$ cat src/rtl/barrel_aligner.sv
// Purpose : finds the bit rotation of a framing sync byte in a rotated byte stream,
//           locks to it and emits de-rotated payload bytes with start-of-frame markers.
// Latency : 1 clock from a sampled input byte to o/ov/sof; no backpressure (v qualifies every step).
//
// Ports
//   clk   rising-edge clock
//   rst   asynchronous, active-high reset
//   i     rotated input byte, qualified by v
//   v     input byte valid; nothing advances on v=0
//   o     de-rotated payload byte (holds when ov=0)
//   ov    one-cycle pulse per payload byte
//   sof   marks the first payload byte of each frame (with ov)
//   lock  high while locked to a rotation
//   k     left-rotate amount applied, o = rotl(i, k)

module barrel_aligner #(
    parameter logic [7:0] SYNC      = 8'hA5,
    parameter int         FRAME_LEN = 8,
    parameter int         CONFIRM_N = 3,
    parameter int         MISS_N    = 2
) (
    input  logic       clk,
    input  logic       rst,
    input  logic [7:0] i,
    input  logic       v,
    output logic [7:0] o,
    output logic       ov,
    output logic       sof,
    output logic       lock,
    output logic [2:0] k
);

    localparam int POS_W  = $clog2(FRAME_LEN);
    localparam int HIT_W  = $clog2(CONFIRM_N + 1);
    localparam int MISS_W = $clog2(MISS_N + 1);

    localparam logic [POS_W-1:0]  POS_ZERO  = '0;
    localparam logic [POS_W-1:0]  POS_ONE   = POS_W'(1);
    localparam logic [POS_W-1:0]  POS_LAST  = POS_W'(FRAME_LEN - 1);
    localparam logic [HIT_W-1:0]  HITS_LOCK = HIT_W'(CONFIRM_N);
    localparam logic [MISS_W-1:0] MISS_DROP = MISS_W'(MISS_N);

    localparam logic [1:0] ST_HUNT    = 2'd0;
    localparam logic [1:0] ST_CONFIRM = 2'd1;
    localparam logic [1:0] ST_LOCKED  = 2'd2;

    // Left rotate: shifting the doubled byte brings the wrapped bits in from below.
    function automatic logic [7:0] rotl8(input logic [7:0] x, input logic [2:0] n);
        logic [15:0] w;
        w = {x, x} << n;
        return w[15:8];
    endfunction

    logic [1:0]        state_q, state_d;
    logic [POS_W-1:0]  pos_q,   pos_d;
    logic [HIT_W-1:0]  hits_q,  hits_d;
    logic [MISS_W-1:0] misses_q, misses_d;
    logic [2:0]        k_q,     k_d;
    logic [7:0]        o_q,     o_d;
    logic              ov_q,    ov_d;
    logic              sof_q,   sof_d;

    // Search of all eight rotations, used only while hunting.
    logic [7:0] match;
    logic       hunt_found;
    logic [2:0] hunt_k;

    always_comb begin
        for (int n = 0; n < 8; n++) begin
            match[n] = (rotl8(i, 3'(n)) == SYNC);
        end
    end

    // Lowest matching rotation wins; with an aperiodic sync at most one bit is set.
    always_comb begin
        hunt_k = 3'd0;
        for (int n = 7; n >= 0; n--) begin
            if (match[n]) begin
                hunt_k = 3'(n);
            end
        end
    end

    assign hunt_found = |match;

    // Datapath under the current rotation, used once a candidate k exists.
    logic [7:0]        rot_byte;
    logic              sync_hit;
    logic [POS_W-1:0]  pos_nxt;
    logic [HIT_W-1:0]  hits_inc;
    logic [MISS_W-1:0] misses_inc;

    assign rot_byte   = rotl8(i, k_q);
    assign sync_hit   = (rot_byte == SYNC);
    assign pos_nxt    = (pos_q == POS_LAST) ? POS_ZERO : pos_q + POS_ONE;
    assign hits_inc   = hits_q + HIT_W'(1);
    assign misses_inc = misses_q + MISS_W'(1);

    always_comb begin
        state_d  = state_q;
        pos_d    = pos_q;
        hits_d   = hits_q;
        misses_d = misses_q;
        k_d      = k_q;
        o_d      = o_q;
        ov_d     = 1'b0;
        sof_d    = 1'b0;

        if (v) begin
            case (state_q)
                ST_HUNT: begin
                    if (hunt_found) begin
                        k_d    = hunt_k;
                        hits_d = HIT_W'(1);
                        pos_d  = POS_ONE;
                        // The sync byte that opens the search is never output.
                        if (CONFIRM_N == 1) begin
                            state_d  = ST_LOCKED;
                            misses_d = '0;
                        end else begin
                            state_d  = ST_CONFIRM;
                        end
                    end
                end

                ST_CONFIRM: begin
                    if (pos_q != POS_ZERO) begin
                        pos_d = pos_nxt;
                    end else if (sync_hit) begin
                        pos_d  = pos_nxt;
                        hits_d = hits_inc;
                        if (hits_inc == HITS_LOCK) begin
                            state_d  = ST_LOCKED;
                            misses_d = '0;
                        end
                    end else begin
                        // Candidate rotation rejected; the failing byte is not searched again.
                        state_d = ST_HUNT;
                        hits_d  = '0;
                        pos_d   = POS_ZERO;
                    end
                end

                ST_LOCKED: begin
                    if (pos_q != POS_ZERO) begin
                        pos_d = pos_nxt;
                        o_d   = rot_byte;
                        ov_d  = 1'b1;
                        sof_d = (pos_q == POS_ONE);
                    end else if (sync_hit) begin
                        pos_d    = pos_nxt;
                        misses_d = '0;
                    end else if (misses_inc == MISS_DROP) begin
                        state_d  = ST_HUNT;
                        pos_d    = POS_ZERO;
                        hits_d   = '0;
                        misses_d = '0;
                    end else begin
                        // Tolerated miss: frame timing and k are kept.
                        pos_d    = pos_nxt;
                        misses_d = misses_inc;
                    end
                end

                default: begin
                    state_d = ST_HUNT;
                    pos_d   = POS_ZERO;
                    hits_d  = '0;
                end
            endcase
        end
    end

    always_ff @(posedge clk or posedge rst) begin
        if (rst) begin
            state_q  <= ST_HUNT;
            pos_q    <= '0;
            hits_q   <= '0;
            misses_q <= '0;
            k_q      <= 3'd0;
            o_q      <= 8'h00;
            ov_q     <= 1'b0;
            sof_q    <= 1'b0;
        end else begin
            state_q  <= state_d;
            pos_q    <= pos_d;
            hits_q   <= hits_d;
            misses_q <= misses_d;
            k_q      <= k_d;
            o_q      <= o_d;
            ov_q     <= ov_d;
            sof_q    <= sof_d;
        end
    end

    assign o    = o_q;
    assign ov   = ov_q;
    assign sof  = sof_q;
    assign k    = k_q;
    assign lock = (state_q == ST_LOCKED);

endmodule
$ cat config.mk
export PLATFORM = ihp-sg13g2
export DESIGN_NAME = barrel_aligner
export DESIGN_NICKNAME = d
export VERILOG_FILES = /design/src/rtl/barrel_aligner.sv
export SDC_FILE = /design/constraint.sdc
export NUM_CORES = 1
export LEC_CHECK = 0
export BUFFER_PORTS_ARGS = -buffer_cell sg13g2_buf_4
export CAP_MARGIN = 20
export CORE_MARGIN = 20
export CORE_UTILIZATION = 40
export CTS_BUF_LIST = sg13g2_buf_2
export DETAILED_ROUTE_END_ITERATION = 10
export GPL_ROUTABILITY_DRIVEN = 0
export HOLD_SLACK_MARGIN = 0.06
export PLACE_DENSITY = 0.71
export SLEW_MARGIN = 20
export SYNTH_ARGS = -nofsm -noshare
export SYNTH_HDL_FRONTEND = slang
export SYNTH_SLANG_ARGS = --single-unit
$ cat constraint.sdc
create_clock -name clk -period 1.4 [get_ports clk]
set_input_delay 0.21 -clock clk [delete_from_list [all_inputs] [get_ports clk]]
set_output_delay 0.21 -clock clk [all_outputs]
set_load 0.02 [all_outputs]
$ cat ihp-sg13g2_excerpts/config.mk
# Some lines of ihp-sg13g2/config.mk
# A value set with ?= is a default, which the design's own settings replace.
export DONT_USE_CELLS += \
sg13g2_lgcp_1 \
sg13g2_sighold \
sg13g2_slgcp_1 \
sg13g2_dfrbp_2
export IO_PLACER_V ?= Metal2
export IO_PLACER_H ?= Metal3
export CORE_MARGIN ?= 17.5
export PLACE_DENSITY ?= 0.65
export MIN_ROUTING_LAYER    ?= Metal2
export MAX_ROUTING_LAYER    ?= Metal5
$ cat ihp-sg13g2_excerpts/tech.lef
# Some lines of ihp-sg13g2/lef/sg13g2_tech.lef
LAYER Metal2
  TYPE ROUTING ;
  DIRECTION VERTICAL ;
  PITCH 0.48 ;
  WIDTH 0.20 ;
END Metal2
LAYER Metal3
  TYPE ROUTING ;
  DIRECTION HORIZONTAL ;
  PITCH 0.42 ;
  WIDTH 0.20 ;
END Metal3
LAYER Metal4
  TYPE ROUTING ;
  DIRECTION VERTICAL ;
  PITCH 0.48 ;
  WIDTH 0.20 ;
END Metal4
LAYER Metal5
  TYPE ROUTING ;
  DIRECTION HORIZONTAL ;
  PITCH 0.42 ;
  WIDTH 0.20 ;
END Metal5
# Some lines of ihp-sg13g2/lef/sg13g2_stdcell.lef
SITE CoreSite
  CLASS CORE ;
  SIZE 0.48 BY 3.78 ;
END CoreSite
$ cat ihp-sg13g2_excerpts/setRC.tcl
# Some lines of ihp-sg13g2/setRC.tcl
# Resistance in kohm and capacitance in pF, per um of wire. Final timing uses extracted values instead.
set_layer_rc -layer Metal2 -resistance 2.53519E-03 -capacitance 1.69121E-04
set_layer_rc -layer Metal3 -resistance 1.54329E-03 -capacitance 1.82832E-04
set_layer_rc -layer Metal4 -resistance 6.31424E-04 -capacitance 1.66454E-04
set_layer_rc -layer Metal5 -resistance 6.84051E-04 -capacitance 8.57431E-05
set_wire_rc -signal -resistance 2.07259E-03 -capacitance 1.73072E-04
set_wire_rc -clock -resistance 2.48603E-03 -capacitance 1.44812E-04
$ cat ihp-sg13g2_excerpts/cells.lib
/* An excerpt, not the whole library; the values are those that the flow read. Cells: for some kinds
   of gate, the type with the most total area after synthesis of run 1. It also covers part of the
   worst setup path after layout of run 1. Delay tables are given for some arcs of that path, cut to
   the rows and columns near its slews and loads. Of an arc's conditions, only those that set its
   delay on the path are kept. Other cells, attributes and tables are omitted. */
/* ihp-sg13g2/lib/sg13g2_stdcell_typ_1p20V_25C.lib */
library (sg13g2_stdcell_typ_1p20V_25C) {
  delay_model : table_lookup;
  capacitive_load_unit (1,pf);
  leakage_power_unit : "1pW";
  time_unit : "1ns";
  voltage_unit : "1V";
  nom_temperature : 25;
  nom_voltage : 1.2;
  operating_conditions (sg13g2_stdcell_typ_1p20V_25C) {
    process : 1;
    temperature : 25;
    voltage : 1.2;
  }
  lu_table_template (TIMING_DELAY_7x7ds1) {
    variable_1 : input_net_transition;
    variable_2 : total_output_net_capacitance;
  }
  cell (sg13g2_a21oi_1) {
    area : 9.072;
    cell_leakage_power : 114.477;
    pin (Y) {
      direction : "output";
      function : "!((A1*A2)+B1)";
    }
    pin (A1) {
      direction : "input";
      capacitance : 0.00301392;
      rise_capacitance : 0.00298592;
      fall_capacitance : 0.00304192;
    }
    pin (A2) {
      direction : "input";
      capacitance : 0.00304949;
      rise_capacitance : 0.00309582;
      fall_capacitance : 0.00300316;
    }
    pin (B1) {
      direction : "input";
      capacitance : 0.00287829;
      rise_capacitance : 0.0029488;
      fall_capacitance : 0.00280779;
    }
  }
  cell (sg13g2_a22oi_1) {
    area : 10.8486;
    pin (Y) {
      direction : "output";
      function : "!((A1*A2)+(B1*B2))";
      timing () {
        related_pin : "A1";
        timing_sense : negative_unate;
        timing_type : combinational;
        when : "(A2 * B1)";
        cell_rise (TIMING_DELAY_7x7ds1) {
          index_1 ("0.0186, 0.0966");
          index_2 ("0.001, 0.0234, 0.039");
          values ( \
            "0.0540753, 0.18555, 0.275741", \
            "0.082028, 0.218856, 0.30942" \
          );
        }
      }
    }
    pin (A1) {
      direction : "input";
      capacitance : 0.00310361;
      rise_capacitance : 0.00308057;
      fall_capacitance : 0.00312665;
    }
    pin (A2) {
      direction : "input";
      capacitance : 0.00309569;
      rise_capacitance : 0.00314706;
      fall_capacitance : 0.00304433;
    }
    pin (B1) {
      direction : "input";
      capacitance : 0.00303787;
      rise_capacitance : 0.00317505;
      fall_capacitance : 0.0029007;
    }
    pin (B2) {
      direction : "input";
      capacitance : 0.00301539;
      rise_capacitance : 0.00307879;
      fall_capacitance : 0.002952;
    }
  }
  cell (sg13g2_buf_8) {
    area : 23.5872;
    pin (X) {
      direction : "output";
      function : "A";
      timing () {
        related_pin : "A";
        timing_sense : positive_unate;
        timing_type : combinational;
        cell_rise (TIMING_DELAY_7x7ds1) {
          index_1 ("0.0186, 0.0966, 0.174");
          index_2 ("0.001, 0.1872, 0.312");
          values ( \
            "0.0558704, 0.128711, 0.172578", \
            "0.0936785, 0.167695, 0.211413", \
            "0.118276, 0.194256, 0.23788" \
          );
        }
      }
    }
    pin (A) {
      direction : "input";
      capacitance : 0.00856578;
      rise_capacitance : 0.00870885;
      fall_capacitance : 0.00842272;
    }
  }
  cell (sg13g2_dfrbpq_1) {
    area : 48.9888;
    cell_leakage_power : 510.516;
    pin (Q) {
      direction : "output";
      function : "IQ";
    }
    pin (CLK) {
      direction : "input";
      capacitance : 0.00276968;
      rise_capacitance : 0.00296935;
      fall_capacitance : 0.00253673;
    }
    pin (D) {
      direction : "input";
      capacitance : 0.00141962;
      rise_capacitance : 0.00140953;
      fall_capacitance : 0.00142972;
    }
    pin (RESET_B) {
      direction : "input";
      capacitance : 0.00508666;
      rise_capacitance : 0.00509659;
      fall_capacitance : 0.00507838;
    }
    ff (IQ,IQN) {
      clear : "RESET_B'";
      clocked_on : "CLK";
      next_state : "D";
    }
  }
  cell (sg13g2_dfrbpq_2) {
    area : 50.8032;
    pin (Q) {
      direction : "output";
      function : "IQ";
      timing () {
        related_pin : "CLK";
        timing_sense : non_unate;
        timing_type : rising_edge;
        cell_rise (TIMING_DELAY_7x7ds1) {
          index_1 ("0.0186, 0.0966");
          index_2 ("0.001, 0.0468, 0.078");
          values ( \
            "0.167479, 0.239245, 0.282804", \
            "0.205028, 0.276785, 0.320311" \
          );
        }
      }
    }
    pin (CLK) {
      direction : "input";
      capacitance : 0.00277906;
      rise_capacitance : 0.00297907;
      fall_capacitance : 0.00254571;
    }
    pin (D) {
      direction : "input";
      capacitance : 0.00142328;
      rise_capacitance : 0.00141333;
      fall_capacitance : 0.00143324;
    }
    pin (RESET_B) {
      direction : "input";
      capacitance : 0.00513072;
      rise_capacitance : 0.00514108;
      fall_capacitance : 0.00512209;
    }
    ff (IQ,IQN) {
      clear : "RESET_B'";
      clocked_on : "CLK";
      next_state : "D";
    }
  }
  cell (sg13g2_mux4_1) {
    area : 38.1024;
    cell_leakage_power : 464.975;
    pin (X) {
      direction : "output";
      function : "(A0*(!S0*!S1))+(A1*(S0*!S1))+(A2*(!S0*S1))+(A3*(S0*S1))";
      timing () {
        related_pin : "S0";
        timing_sense : negative_unate;
        timing_type : combinational;
        when : "(A2 * !A3 * S1)";
        cell_fall (TIMING_DELAY_7x7ds1) {
          index_1 ("0.0186, 0.0966, 0.174");
          index_2 ("0.001, 0.0234");
          values ( \
            "0.194835, 0.275779", \
            "0.234428, 0.315231", \
            "0.259685, 0.3404" \
          );
        }
      }
    }
    pin (A0) {
      direction : "input";
      capacitance : 0.0027824;
      rise_capacitance : 0.00282588;
      fall_capacitance : 0.00273892;
    }
    pin (A1) {
      direction : "input";
      capacitance : 0.00275974;
      rise_capacitance : 0.00280055;
      fall_capacitance : 0.00271894;
    }
    pin (A2) {
      direction : "input";
      capacitance : 0.00278105;
      rise_capacitance : 0.0028228;
      fall_capacitance : 0.0027393;
    }
    pin (A3) {
      direction : "input";
      capacitance : 0.00284281;
      rise_capacitance : 0.00288339;
      fall_capacitance : 0.00280222;
    }
    pin (S0) {
      direction : "input";
      capacitance : 0.00824878;
      rise_capacitance : 0.00983066;
      fall_capacitance : 0.0066669;
    }
    pin (S1) {
      direction : "input";
      capacitance : 0.00501805;
      rise_capacitance : 0.0050733;
      fall_capacitance : 0.0049628;
    }
  }
  cell (sg13g2_nand2_2) {
    area : 10.8864;
    pin (Y) {
      direction : "output";
      function : "!(A*B)";
      timing () {
        related_pin : "B";
        timing_sense : negative_unate;
        timing_type : combinational;
        cell_fall (TIMING_DELAY_7x7ds1) {
          index_1 ("0.0186, 0.0966");
          index_2 ("0.001, 0.0468");
          values ( \
            "0.0335398, 0.133185", \
            "0.0573555, 0.170153" \
          );
        }
      }
    }
    pin (A) {
      direction : "input";
      capacitance : 0.00559162;
      rise_capacitance : 0.00568422;
      fall_capacitance : 0.00549903;
    }
    pin (B) {
      direction : "input";
      capacitance : 0.00571313;
      rise_capacitance : 0.00595231;
      fall_capacitance : 0.00547395;
    }
  }
  cell (sg13g2_nor2_1) {
    area : 7.2576;
    cell_leakage_power : 82.9235;
    pin (Y) {
      direction : "output";
      function : "!(A+B)";
    }
    pin (A) {
      direction : "input";
      capacitance : 0.00304068;
      rise_capacitance : 0.00301218;
      fall_capacitance : 0.00306918;
    }
    pin (B) {
      direction : "input";
      capacitance : 0.00291906;
      rise_capacitance : 0.00299277;
      fall_capacitance : 0.00284534;
    }
  }
  cell (sg13g2_o21ai_1) {
    area : 9.072;
    cell_leakage_power : 126.64;
    pin (Y) {
      direction : "output";
      function : "!((A1+A2)*B1)";
      timing () {
        related_pin : "B1";
        timing_sense : negative_unate;
        timing_type : combinational;
        when : "(!A1 * A2)";
        cell_rise (TIMING_DELAY_7x7ds1) {
          index_1 ("0.0186, 0.0966");
          index_2 ("0.001, 0.0234");
          values ( \
            "0.0262113, 0.103863", \
            "0.049992, 0.147256" \
          );
        }
      }
    }
    pin (A1) {
      direction : "input";
      capacitance : 0.00337155;
      rise_capacitance : 0.00346418;
      fall_capacitance : 0.00327892;
    }
    pin (A2) {
      direction : "input";
      capacitance : 0.0033406;
      rise_capacitance : 0.00352754;
      fall_capacitance : 0.00315366;
    }
    pin (B1) {
      direction : "input";
      capacitance : 0.00320963;
      rise_capacitance : 0.00329962;
      fall_capacitance : 0.00311964;
    }
  }
}
Yosys cells after proc, flatten, opt, wreduce, memory -nomap -nowiden:

Cells that the tools add are included.

* add/subtract/negate cells: 3
* eq/ne operators: 23
* shifts and indexed selects: 1
* muxes and demuxes: 40
* reduce and logical (&&, ||, !) cells: 10

Operator list (count)
* $eq A8 B8 Y1 const B: 9
* $mux W3: 15
* $mux W2: 15
* $shl A16 B3 Y16: 1
* $ne A2 B2 Y1 const B: 6
* $pmux W2 S3: 2
* $reduce_and A6 Y1: 2
* $pmux W3 S3: 1
* $reduce_or A8 Y1: 1
* $reduce_and A7 Y1: 1
* $eq A2 B2 Y1 const B: 3
* $mux W1: 6
* $reduce_and A3 Y1: 2
* $add A2 B1 Y2 const B: 2
* $pmux W2 S2: 1
* $add A3 B1 Y3 const B: 1
* $eq A3 B1 Y1 const B: 1
* $eq A3 B3 Y1 const B: 1
* $ne A3 B3 Y1 const B: 1
* $reduce_bool A3 Y1: 1
* $eq A2 B1 Y1 const B: 1
* $logic_not A2 Y1: 1
* $ne A2 B1 Y1 const B: 1
* $reduce_and A2 Y1: 1
* $reduce_bool A2 Y1: 1

* register bits: 22
* bits of input ports: 11
* output and inout bits: 14
* word-level logic and storage cells: 85

Logic depth before layout (Yosys ltp):

Gate-level depths: netlist of run 1.

* depth in word-level cells: 9
* mapped depth: 9
* depth with buffers taken out: 9

Worst setup path before layout of run 1:

Ideal clock, no wire load.

* kind: flip-flop to flip-flop
* start point: reg k_q[0] (netlist: k[0])
* end point: reg hits_q[0]
* library setup time: 127 ps
* arrival: 1222 ps
* required time: 1273 ps
* setup slack: 50 ps
* cell stages (with the launch flop): 9
* buffers on the path: 2
* period minus slack after synthesis: 1350 ps
* cell sequence: dfrbpq_1 buf_16 mux4_1 or4_1 a22oi_1 buf_4 nand2_2 a21o_1 o21ai_1

* cells in the longest elaborated chain, start to end: 5
* elaborated cells between the ends (all ways): 7
* classes of those cells: eq/ne (2); shift (1); mux (3); reduce/logical (1)

Ends and longest elaborated chain
* start: declaration: line 58 `logic [2:0] k_q, k_d;`
* start signal: assignment: line 189 `k_q <= k_d;`
* $shl A16 B3 Y16 (*): line 50 `w = {x, x} << n;`
* $eq A8 B8 Y1 (*): line 94 `assign sync_hit = (rot_byte == SYNC);`
* $mux W2: line 129 `end else if (sync_hit) begin`
* $mux W2: line 127 `if (pos_q != POS_ZERO) begin`
* $pmux W2 S3: line 110 `case (state_q)`
* end signal: assignment: line 187 `hits_q <= hits_d;`
* end: declaration: line 56 `logic [HIT_W-1:0] hits_q, hits_d;`

Mark *: on every way between the ends. The rest lies on a longest branch, timed or not. The select of a mux whose other input is x is not followed.
A chain may end at the register's enable or synchronous reset.

Final worst setup path of run 1:

Same ends and word-level chain as after synthesis.

Cells and area after synthesis of run 1, for the excerpt's cell types:

Cells by type
* dfrbpq_1: count 22, total area 1077.8 um^2
* mux4_1: count 8, total area 304.8 um^2
* a21oi_1: count 23, total area 208.7 um^2
* nor2_1: count 24, total area 174.2 um^2
* o21ai_1: count 16, total area 145.2 um^2
* a22oi_1: count 7, total area 75.9 um^2
* buf_8: count 1, total area 23.6 um^2
* nand2_2: count 1, total area 10.9 um^2
* other types (21): count 77, total area 736.6 um^2
* all cells: count 179, total area 2757.6 um^2

Slew, load and delay along the final worst setup path of run 1:

With extracted wires. A load is pins plus wire; the timer also models wire resistance, so a delay can differ from the table's value at that load.

* kind: flip-flop to flip-flop
* launch clock arrival: 0.2023 ns

Arc by arc
* dfrbpq_2: timing arc CLK->Q, edge in and out rise->rise, wire delay to the input 0.0000 ns, input transition 0.0747 ns, output load 0.0133 pF, cell delay 0.2137 ns
* buf_8: timing arc A->X, edge in and out rise->rise, wire delay to the input 0.0002 ns, input transition 0.0406 ns, output load 0.0826 pF, cell delay 0.0981 ns
* mux4_1: timing arc S0->X, edge in and out rise->fall, wire delay to the input 0.0008 ns, input transition 0.0530 ns, output load 0.0098 pF, cell delay 0.2439 ns
* or4_1: timing arc A->X, edge in and out fall->fall, wire delay to the input 0.0001 ns, input transition 0.0575 ns, output load 0.0048 pF, cell delay 0.2140 ns
* a22oi_1: timing arc A1->Y, edge in and out fall->rise, wire delay to the input 0.0000 ns, input transition 0.0466 ns, output load 0.0123 pF, cell delay 0.1313 ns
* buf_8: timing arc A->X, edge in and out rise->rise, wire delay to the input 0.0002 ns, input transition 0.1392 ns, output load 0.0355 pF, cell delay 0.1209 ns
* nand2_2: timing arc B->Y, edge in and out rise->fall, wire delay to the input 0.0007 ns, input transition 0.0354 ns, output load 0.0073 pF, cell delay 0.0527 ns
* a21o_1: timing arc A2->X, edge in and out fall->fall, wire delay to the input 0.0000 ns, input transition 0.0413 ns, output load 0.0039 pF, cell delay 0.1179 ns
* o21ai_1: timing arc B1->Y, edge in and out fall->rise, wire delay to the input 0.0000 ns, input transition 0.0311 ns, output load 0.0032 pF, cell delay 0.0381 ns

* arrival: 1.4350 ns
* required time: 1.4800 ns
* setup slack: 0.0450 ns

==> summary.md, run 1 <==
| Metric | Value |
|---|---|
| IO Port Bufs | `24` |
| First-pass iteration count of the detailed router | `4` |
| GRT Overall Usage | `4.516%` |
| Core Box Area | `6554 um2` |
| Vias per cell | `6.274` |
| Startpoint types | `register` |
| MaxCap Viol Count | `0` |
| Fin nets | `237` |
| Post-Synthesis Cells | `179` |
| Design Area, Final | `3262 um2` |
| Final worst clock skew | `0.01419 ns` |
| Area growth syn-to-layout | `18.29%` |
| Synth Flop Type | `dfrbpq_1` |
| Synth area leaders | `dfrbpq_1 39%, mux4_1 11%, a21oi_1 7.6%` |
| Routed Antenna Nets | `0` |
| Yosys reg bits | `22` |
| Period utilisation layout | `96.78%` |
| Setup Viol. Count Final | `0` |
| Placed cells | `214` |
| Netlist cell types | `29` |
| Total CTS buffers | `5` |
| Register area share after synthesis | `39.08%` |
| Arrival time worst endpoint | `1.43 ns` |
| Yosys Warn Count | `1` |
| Die width | `123.0 um` |
| Dpl hpwl | `3.822 mm` |
| Routed len/inst | `21.79 um` |
| Largest net degree at the start of global routing | `9` |
| # rows | `21` |
| Vias in the first global route | `1423` |
| Total global routing overflow | `0` |
| Synth Cell Area | `2758 um2` |
| Htree depth | `2` |
| Post-synth top area cell | `dfrbpq_1` |
| CTS Buffer Depth | `2` |
| Initial drt markers | `75` |
| Die span in y | `123.0 um` |
| Run status | `completed` |
| Setup tns final | `0 ns` |
| CP max FO | `8` |
| Slew headroom | `89.36%` |
| Pre-CTS WS | `-0.05428 ns` |
| Top Ports | `25` |
| Initial antenna violation count | `0` |
| Clock latency at the later pin of the worst-skew pair | `0.20 ns` |
| TritonCTS clock tree | `done` |
| Top-count cell post-synth | `nor2_1` |
| Clk root buf | `buf_2` |
| RSZ-0062 raised after global routing | `true` |
| Post-synth top cells | `24 x nor2_1, 23 x a21oi_1, 22 x dfrbpq_1` |
| Max-fanout violation count | `0` |
| Placed cell area | `3157 um2` |
| Final min period | `1.355 ns` |
| Worst vdd ir | `0.02291 V` |
| WP data required | `1.48 ns` |
| Pwr dens | `702.0 nW/um2` |
| Crit path kind | `register to register` |
| Avg Inst Size Synth | `15.41 um2` |
| First-pass GRT wire length | `7.992 mm` |
| Tapcells | `0` |
| DR DRC count | `0` |
| Leak | `222.3 nW` |
| Share of cells above drive strength 1 | `19.03%` |
| Final Max Tran Viols | `0` |
| Hold_buf cts | `0` |
| Clock transition at path regs | `0.07 ns` |
| Final setup margin | `0.04504 ns` |
| Tightest Pin Transition | `0.2667 ns` |
| Vias | `1418` |
| Class of the worst hold path | `input pin to register` |
| Syn nets | `190` |
| Post-Route WL | `4.925 mm` |
| Post-synth top area share | `39.08%` |
| Non-Filler Instances | `226` |
| Antenna cells | `0` |
| Critical Path End Type | `register` |
| Die area | `15140 um2` |
| Fin. Hold Viols | `0` |
| Initial Util | `42.08%` |
| Peak Freq | `738.0 MHz` |
| # clock sinks | `22` |
==> placed cells by master (no fill, tap or decap), types with 2 or more instances in the layout <==
master	synthesis	routed
nor3_1	3	3
buf_4	1	24
inv_1	10	12
nand3_1	5	5
a21o_1	3	3
buf_2	1	6
o21ai_1	16	16
nor2b_1	11	11
and2_1	7	7
a21oi_1	23	22
nor2b_2	4	4
nor2_1	24	23
buf_8	1	2
a22oi_1	7	7
buf_1	1	18
mux4_1	8	8
mux2_1	2	2
dfrbpq_2	0	2
inv_2	2	2
dfrbpq_1	22	20
nand2_1	13	13
nand2b_1	7	7
==> through the flow <==
step | hold WS [ns] | power, W | utilization [%]
after floorplan | 0.2564 | 0.001756 | -
after global placement | 0.2674 | 0.002074 | 48.17
after detailed placement | 0.2701 | 0.002083 | 48.17
after CTS | 0.1846 | 0.002291 | 49.03
after global routing | 0.1752 | 0.002426 | 49.78
final | 0.2018 | 0.002290 | 49.78
==> final timing paths <==
check | from | end | slack, ns | depth (start not counted)
max reg2reg | k[0] | hits_q[0] | 0.05 | 8
max in group asynchronous | rst | o[5] | 0.74 | 3
min | v | sof | 0.20 | 3
max | k[0] | hits_q[0] | 0.05 | 8
min reg2reg | misses_q[1] | misses_q[1] | 0.29 | 1
min in group asynchronous | rst | k[0] | 0.35 | 2
==> cell families after synthesis <==
kind of cell | Yosys count | share of synthesized area [%]
AND/OR/NAND/NOR | 80 | 24.94
AO/OA/AOI/OAI | 50 | 17.49
flip-flops | 22 | 39.08
buffers and inverters | 17 | 6.119
multiplexers | 10 | 12.37
==> worst max-delay path, cell delays in order, from the launching register on <==
cell and delay, ns:
dfrbpq_2 0.21, buf_8 0.10, mux4_1 0.24, or4_1 0.21, a22oi_1 0.13, buf_8 0.12, nand2_2 0.05, a21o_1 0.12
o21ai_1 0.04
==> timing repair <==
| action | CTS | global route |
|---|---|---|
| resized for setup | 0 | 4 |
| setup endpoints to repair | 0 | 6 |
| setup buffers | 0 | 5 |
==> state kept, by name, indices dropped and copies added, names as in the netlist <==
name      count
hits_q        2
state_q       2
misses_q      2
ov            1
o             8
k             3
sof           1
pos_q         3
==> metal layers <==
layer	routed length, um	vias to the layer above	global-route usage [%]
Metal3	2370	28	7.453
Metal1	-	748	-
Metal4	104	0	0
Metal5	0	-	0
Metal2	2450	642	11.04
==> power by group <==
group          switching [W]  internal, W
sequential          0.000120      0.00115
clock               0.000140    0.0000760
combinational       0.000436     0.000368
total               0.000696      0.00159
==> final cells by class <==
class / instances / area [um2]
fill: 391 / 3291
multi-input combinational: 140 / 1520
sequential: 22 / 1081
timing repair buffer: 45 / 535.2
inverter: 12 / 68.95
clock buffer: 5 / 45.36
clock inverter: 2 / 10.89
Power figures use the tool's default switching activity.
==> inputs of run 2 (changes only) <==
- CORE_ASPECT_RATIO: default -> 0.8
==> run 2 against run 1 <==
Against the previous run:
- fmax is 0.90% lower
- largest cell class unchanged
- clock skew is 0.0046 ns lower
- core utilization is 2.0 points higher
- combinational power is 2% higher
- die area is 0.27% higher
- clock power is 3% lower
- setup slack worse by 0.012 ns
- largest power group unchanged
==> summary.md, run 2 (synthesized netlist as in run 1, its figures left out) <==
| Metric | Value |
|---|---|
| Critical Path End Type | `register` |
| Clk root buf | `buf_2` |
| DR DRC count | `0 (unchanged)` |
| Critical Path Stages | `9 (+1)` |
| Final min period | `1.367 ns (+0.01236 ns)` |
| WHS Path Cells | `3 (unchanged)` |
| Routed Antenna Nets | `0 (unchanged)` |
| WP data required | `1.47 ns (about the same)` |
| Fin. Hold Viols | `0 (unchanged)` |
| Area growth syn-to-layout | `18.29% (unchanged)` |
| Placed cell area | `3161 um2 (+0.11%)` |
| Initial antenna violation count | `0 (unchanged)` |
| Die area | `15180 um2 (+0.27%)` |
| Vias in the first global route | `1427 (+0.28%)` |
| Worst vdd ir | `0.004371 V (-81%)` |
| Routed len/inst | `22.68 um (+4.1%)` |
| RSZ-0062 raised after global routing | `true` |
| Hold_buf cts | `0 (unchanged)` |
| Max FFs per register | `8 (unchanged)` |
| Post-Route WL | `5.102 mm (+3.6%)` |
| Clock latency at the later pin of the worst-skew pair | `0.20 ns (about the same)` |
| # rows | `18 (-14%)` |
| MaxCap Viol Count | `0 (unchanged)` |
| Design Area, Final | `3262 um2 (unchanged)` |
| Final core occ | `51.76% (+2.0 points)` |
| Final Max Tran Viols | `0 (unchanged)` |
| Antenna cells | `0 (unchanged)` |
| Buf+Inv Stages, Crit Path | `3 (+1)` |
| Slowest cell on crit path | `mux4_1` |
| Initial Util | `43.75% (+1.7 points)` |
| Crit path kind | `register to register` |
| Top delay family on crit path | `compound AO/OA/AOI/OAI gates` |
| Die span in y | `114.3 um (-7.1%)` |
| Die width | `132.8 um (+8.0%)` |
| Most frequent CP cell | `buf_8` |
| Tightest Pin Transition | `0.2867 ns (+0.02002 ns)` |
| Vias | `1382 (-2.5%)` |
| Largest net degree at the start of global routing | `9 (unchanged)` |
| Htree depth | `2 (unchanged)` |
| Tapcells | `0 (unchanged)` |
| Reg2reg path depth | `9 (+1)` |
| Max-fanout violation count | `0 (unchanged)` |
| # clock sinks | `22 (unchanged)` |
| Vias per cell | `6.142 (-2.1%)` |
| GRT Overall Usage | `4.871% (+0.36 points)` |
| Clock transition at path regs | `0.07 ns (about the same)` |
| Class of the worst hold path | `input pin to register` |
| Commonest cells after routing, fill and taps aside | `24 x nor2_1, 24 x buf_4, 22 x a21oi_1, 20 x dfrbpq_1, 16 x o21ai_1` |
| Share of cells above drive strength 1 | `20.44% (+1.4 points)` |
| CTS Buffer Depth | `2 (unchanged)` |
| Run status | `completed` |
| Total global routing overflow | `0 (unchanged)` |
| Dpl hpwl | `3.996 mm (+4.6%)` |
| Final worst clock skew | `0.009636 ns (-0.004551 ns)` |
| Initial drt markers | `47 (-37%)` |
| Peak Freq | `731.4 MHz (-0.90%)` |
| Critical path cell sequence | `buf_8 > mux4_1 > inv_2 > or4_1 > a22oi_1 > buf_8 > nand2_2 > a21o_1 > o21ai_1` |
| Leak | `204.3 nW (-8.1%)` |
| Core Box Area | `6303 um2 (-3.8%)` |
| Period utilisation layout | `97.67% (+0.88 points)` |
| Startpoint types | `register` |
| First-pass iteration count of the detailed router | `4 (unchanged)` |
| Slew headroom | `88.57% (-0.80 points)` |
| Total CTS buffers | `5 (unchanged)` |
| CP max FO | `8 (unchanged)` |
| Crit path largest cell delay | `0.24 ns (about the same)` |
| Arrival time worst endpoint | `1.44 ns (about the same)` |
| First-pass GRT wire length | `8.308 mm (+4.0%)` |
| IO Port Bufs | `24 (unchanged)` |
| Fin nets | `236 (-0.42%)` |
| Top Ports | `25 (unchanged)` |
| Setup Viol. Count Final | `0 (unchanged)` |
| Pwr dens | `703.9 nW/um2 (+0.27%)` |
| TritonCTS clock tree | `done` |
run 2: cell types whose count changed in the layout (fill, tap and decap cells not counted), sizes merged:
cell  previous run  this run
buf             50        49
run 2: what timing repair did:
action / CTS / global route
setup endpoints to repair: 0 / 6
gates resized for setup: 0 / 5
setup buffers: 0 / 4
run 2: metrics by stage:
| stage | power, W | TNS, ns | hold slack [ns] | instances | setup slack (ns) |
|---|---|---|---|---|---|
| after global routing | 0.002444 | -0.2495 | 0.2009 | 225 | -0.07072 |
| after detailed placement | 0.002093 | -0.1422 | 0.2676 | 214 | -0.05054 |
| after global placement | 0.002080 | -0.1192 | 0.2658 | 214 | -0.04240 |
| final | 0.002296 | 0 | 0.2076 | 225 | 0.03268 |
| after floorplan | 0.001756 | 0 | 0.2564 | 179 | 0.05045 |
| after CTS | 0.002306 | 0 | 0.1997 | 221 | 0.001417 |
run 2: report_power, final:
| part | switching [W] | internal (W) |
|---|---|---|
| logic | 0.000450 | 0.000370 |
| registers | 0.000115 | 0.00115 |
| clock network | 0.000134 | 0.0000759 |
| total | 0.000699 | 0.00160 |
run 2: per-layer routing:
| metal | routed length, um | track usage [%] |
|---|---|---|
| Metal5 | 0 | 0 |
| Metal3 | 2549 | 8.511 |
| Metal4 | 83 | 0.09702 |
| Metal2 | 2469 | 11.25 |
run 2: worst paths after layout:
kind	from	endpoint	slack [ns]
min in group asynchronous	rst	o[7]	0.27
hold reg to reg	misses_q[1]	misses_q[1]	0.29
setup reg to reg	k[0]	hits_q[0]	0.03
setup / recovery	k[0]	hits_q[0]	0.03
hold / removal	v	sof	0.21
max in group asynchronous	rst	pos_q[1]	0.82
run 2: worst register-to-register path, stage by stage, from the launching register on:
cell and delay, ns:
dfrbpq_2 0.21, buf_8 0.09, mux4_1 0.24, inv_2 0.04
or4_1 0.20, a22oi_1 0.12, buf_8 0.12, nand2_2 0.05
a21o_1 0.12, o21ai_1 0.04
run 2: cell type report:
cell class | instances | area [um2]
inverters | 12 | 68.95
repair buffers | 44 | 531.6
fillers | 391 | 3041
clock inverters | 2 | 10.89
multi-input cells | 140 | 1524
flip-flops and latches | 22 | 1081
clock buffers | 5 | 45.36
==> inputs of run 3 (changes only) <==
- CORE_UTILIZATION: 40 -> 23
- PLACE_DENSITY: 0.71 -> 0.49
- REMOVE_ABC_BUFFERS: default -> 1
==> run 3 against run 2 <==
Against the previous run:
- fmax up 1.4%
- sequential cell count unchanged
- total power about the same
- final cell count up 2.2%
- hold slack worse by 0.018 ns
- first-iteration DRC count up 8.5%
- die area up 48%
==> summary.md, run 3 (synthesized netlist as in run 1, its figures left out) <==
| Metric | Value |
|---|---|
| Metal3 wire len | `2.752 mm (+8.0%)` |
| MaxCap Viol Count | `0 (unchanged)` |
| TritonCTS clock tree | `done` |
| Startpoint of the worst hold path | `v` |
| Total power | `0.002297 W (about the same)` |
| Max-fanout violation count | `0 (unchanged)` |
| Clock transition at path regs | `0.08 ns (about the same)` |
| Tightest Pin Transition | `0.2704 ns (-0.01628 ns)` |
| Routed Antenna Nets | `0 (unchanged)` |
| Antenna cells | `0 (unchanged)` |
| Die span in y | `137.9 um (+21%)` |
| # clock sinks | `22 (unchanged)` |
| Slew headroom | `89.21% (+0.65 points)` |
| Crit path kind | `register to register` |
| Class of the worst hold path | `input pin to register` |
| Critical Path End Type | `register` |
| Pre-CTS WS | `-0.03485 ns (+0.01569 ns)` |
| CTS Buffer Depth | `2 (unchanged)` |
| WP data required | `1.48 ns (about the same)` |
| Final min period | `1.348 ns (-0.01911 ns)` |
| Final setup margin | `0.05179 ns (+0.01911 ns)` |
| DR DRC count | `0 (unchanged)` |
| Metal2 WL | `2.628 mm (+6.4%)` |
| Routed len/inst | `23.50 um (+3.6%)` |
| Metal4 WL | `23 um (-72%)` |
| IO Port Bufs | `24 (unchanged)` |
| Die width | `162.4 um (+22%)` |
| Clock latency at the later pin of the worst-skew pair | `0.20 ns (about the same)` |
| Final core occ | `28.55% (-23 points)` |
| Largest net degree at the start of global routing | `9 (unchanged)` |
| Share of cells above drive strength 1 | `19.13% (-1.3 points)` |
| GRT Overall Usage | `3.382% (-1.5 points)` |
| Htree depth | `2 (unchanged)` |
| Arrival time worst endpoint | `1.43 ns (about the same)` |
| Vias per cell | `6.004 (-2.2%)` |
| Max FFs per register | `8 (unchanged)` |
| # rows | `25 (+7)` |
| Area growth syn-to-layout | `19.28%` |
| Final worst clock skew | `0.009523 ns (-0.0001132 ns)` |
| Setup tns final | `0 ns (unchanged)` |
| Vias | `1381 (-0.072%)` |
| Die area | `22400 um2 (+48%)` |
| Hold_buf cts | `0 (unchanged)` |
| Core Box Area | `11520 um2 (+83%)` |
| Placed cell area | `3190 um2 (+0.92%)` |
| Run status | `completed` |
| CP max FO | `8 (unchanged)` |
| Tapcells | `0 (unchanged)` |
| Top Ports | `25 (unchanged)` |
| Leak | `526.6 nW (+160%)` |
| Commonest cells after routing, fill and taps aside | `24 x nor2_1, 24 x buf_4, 23 x a21oi_1, 20 x dfrbpq_1, 20 x buf_1` |
| Worst vdd ir | `0.009870 V (+130%)` |
| Post-Route WL | `5.405 mm (+5.9%)` |
| Total CTS buffers | `5 (unchanged)` |
| Vias in the first global route | `1466 (+2.7%)` |
| Peak Freq | `741.7 MHz (+1.4%)` |
| Fin nets | `241 (+2.1%)` |
| Initial antenna violation count | `0 (unchanged)` |
| Final Max Tran Viols | `0 (unchanged)` |
| First-pass iteration count of the detailed router | `4 (unchanged)` |
| Worst R2R Start | `k[0]` |
| Clk root buf | `buf_2` |
| Critical Path Start | `k[0]` |
| Period utilisation layout | `96.30% (-1.4 points)` |
| Setup Viol. Count Final | `0 (unchanged)` |
| Startpoint types | `register` |
| Dpl hpwl | `4.285 mm (+7.2%)` |
| Initial drt markers | `51 (+8.5%)` |
| Fin. Hold Viols | `0 (unchanged)` |
| RSZ-0062 raised after global routing | `true` |
| Pwr dens | `698.3 nW/um2 (-0.80%)` |
| Total global routing overflow | `0 (unchanged)` |
| Design Area, Final | `3290 um2 (+0.83%)` |
| Initial Util | `23.94% (-20 points)` |
| First-pass GRT wire length | `8.676 mm (+4.4%)` |
## run 3: cell type report
cell class,count,area [um2]
Clock buffer,5,45.36
Sequential cell,22,1081
Timing Repair Buffer,49,567.9
Inverter,12,68.95
Clock inverter,2,10.89
Multi-Input combinational cell,140,1515
Fill cell,799,8232
## run 3: stage by stage
step                      std cells  hold WS (ns)
after floorplan                 174        0.2564
after global placement          218        0.2699
after detailed placement        218        0.2700
after CTS                       225        0.1846
after global routing            230        0.1743
final                           230        0.1894
## run 3: routing by layer
metal	vias up	share of wire, %	track usage, %
Metal2	621	49	7.629
Metal1	754	-	-
Metal5	-	0	0
Metal4	0	0.43	0
Metal3	6	51	6.052
## run 3: path summary, 6_finish.rpt
| path | to | slack (ns) | cells past startpoint |
|---|---|---|---|
| worst max-delay path | hits_q[0] | 0.05 | 8 |
| worst min-delay path | sof | 0.19 | 3 |
| worst max register to register | hits_q[0] | 0.05 | 8 |
| worst min register to register | misses_q[1] | 0.29 | 1 |
| max in group asynchronous | o[7] | 0.78 | 3 |
| min in group asynchronous | sof | 0.31 | 2 |
## run 3: timing repair
item	CTS	global route
setup buffers	0	5
setup endpoints to repair	0	5
gates resized for setup	0	3
## run 3: worst max-delay path: stages, from the launching register on
cell,delay (ns)
dfrbpq_2,0.21
buf_8,0.10
mux4_1,0.25
or4_1,0.22
a22oi_1,0.12
buf_8,0.12
nand2_2,0.05
a21o_1,0.12
o21ai_1,0.04
## run 3: power by group
group,total (W),internal [W],switching [W]
sequential,0.00126,0.00115,0.000113
clock,0.000222,0.0000761,0.000145
combinational,0.000813,0.000369,0.000443
total,0.00230,0.00159,0.000702
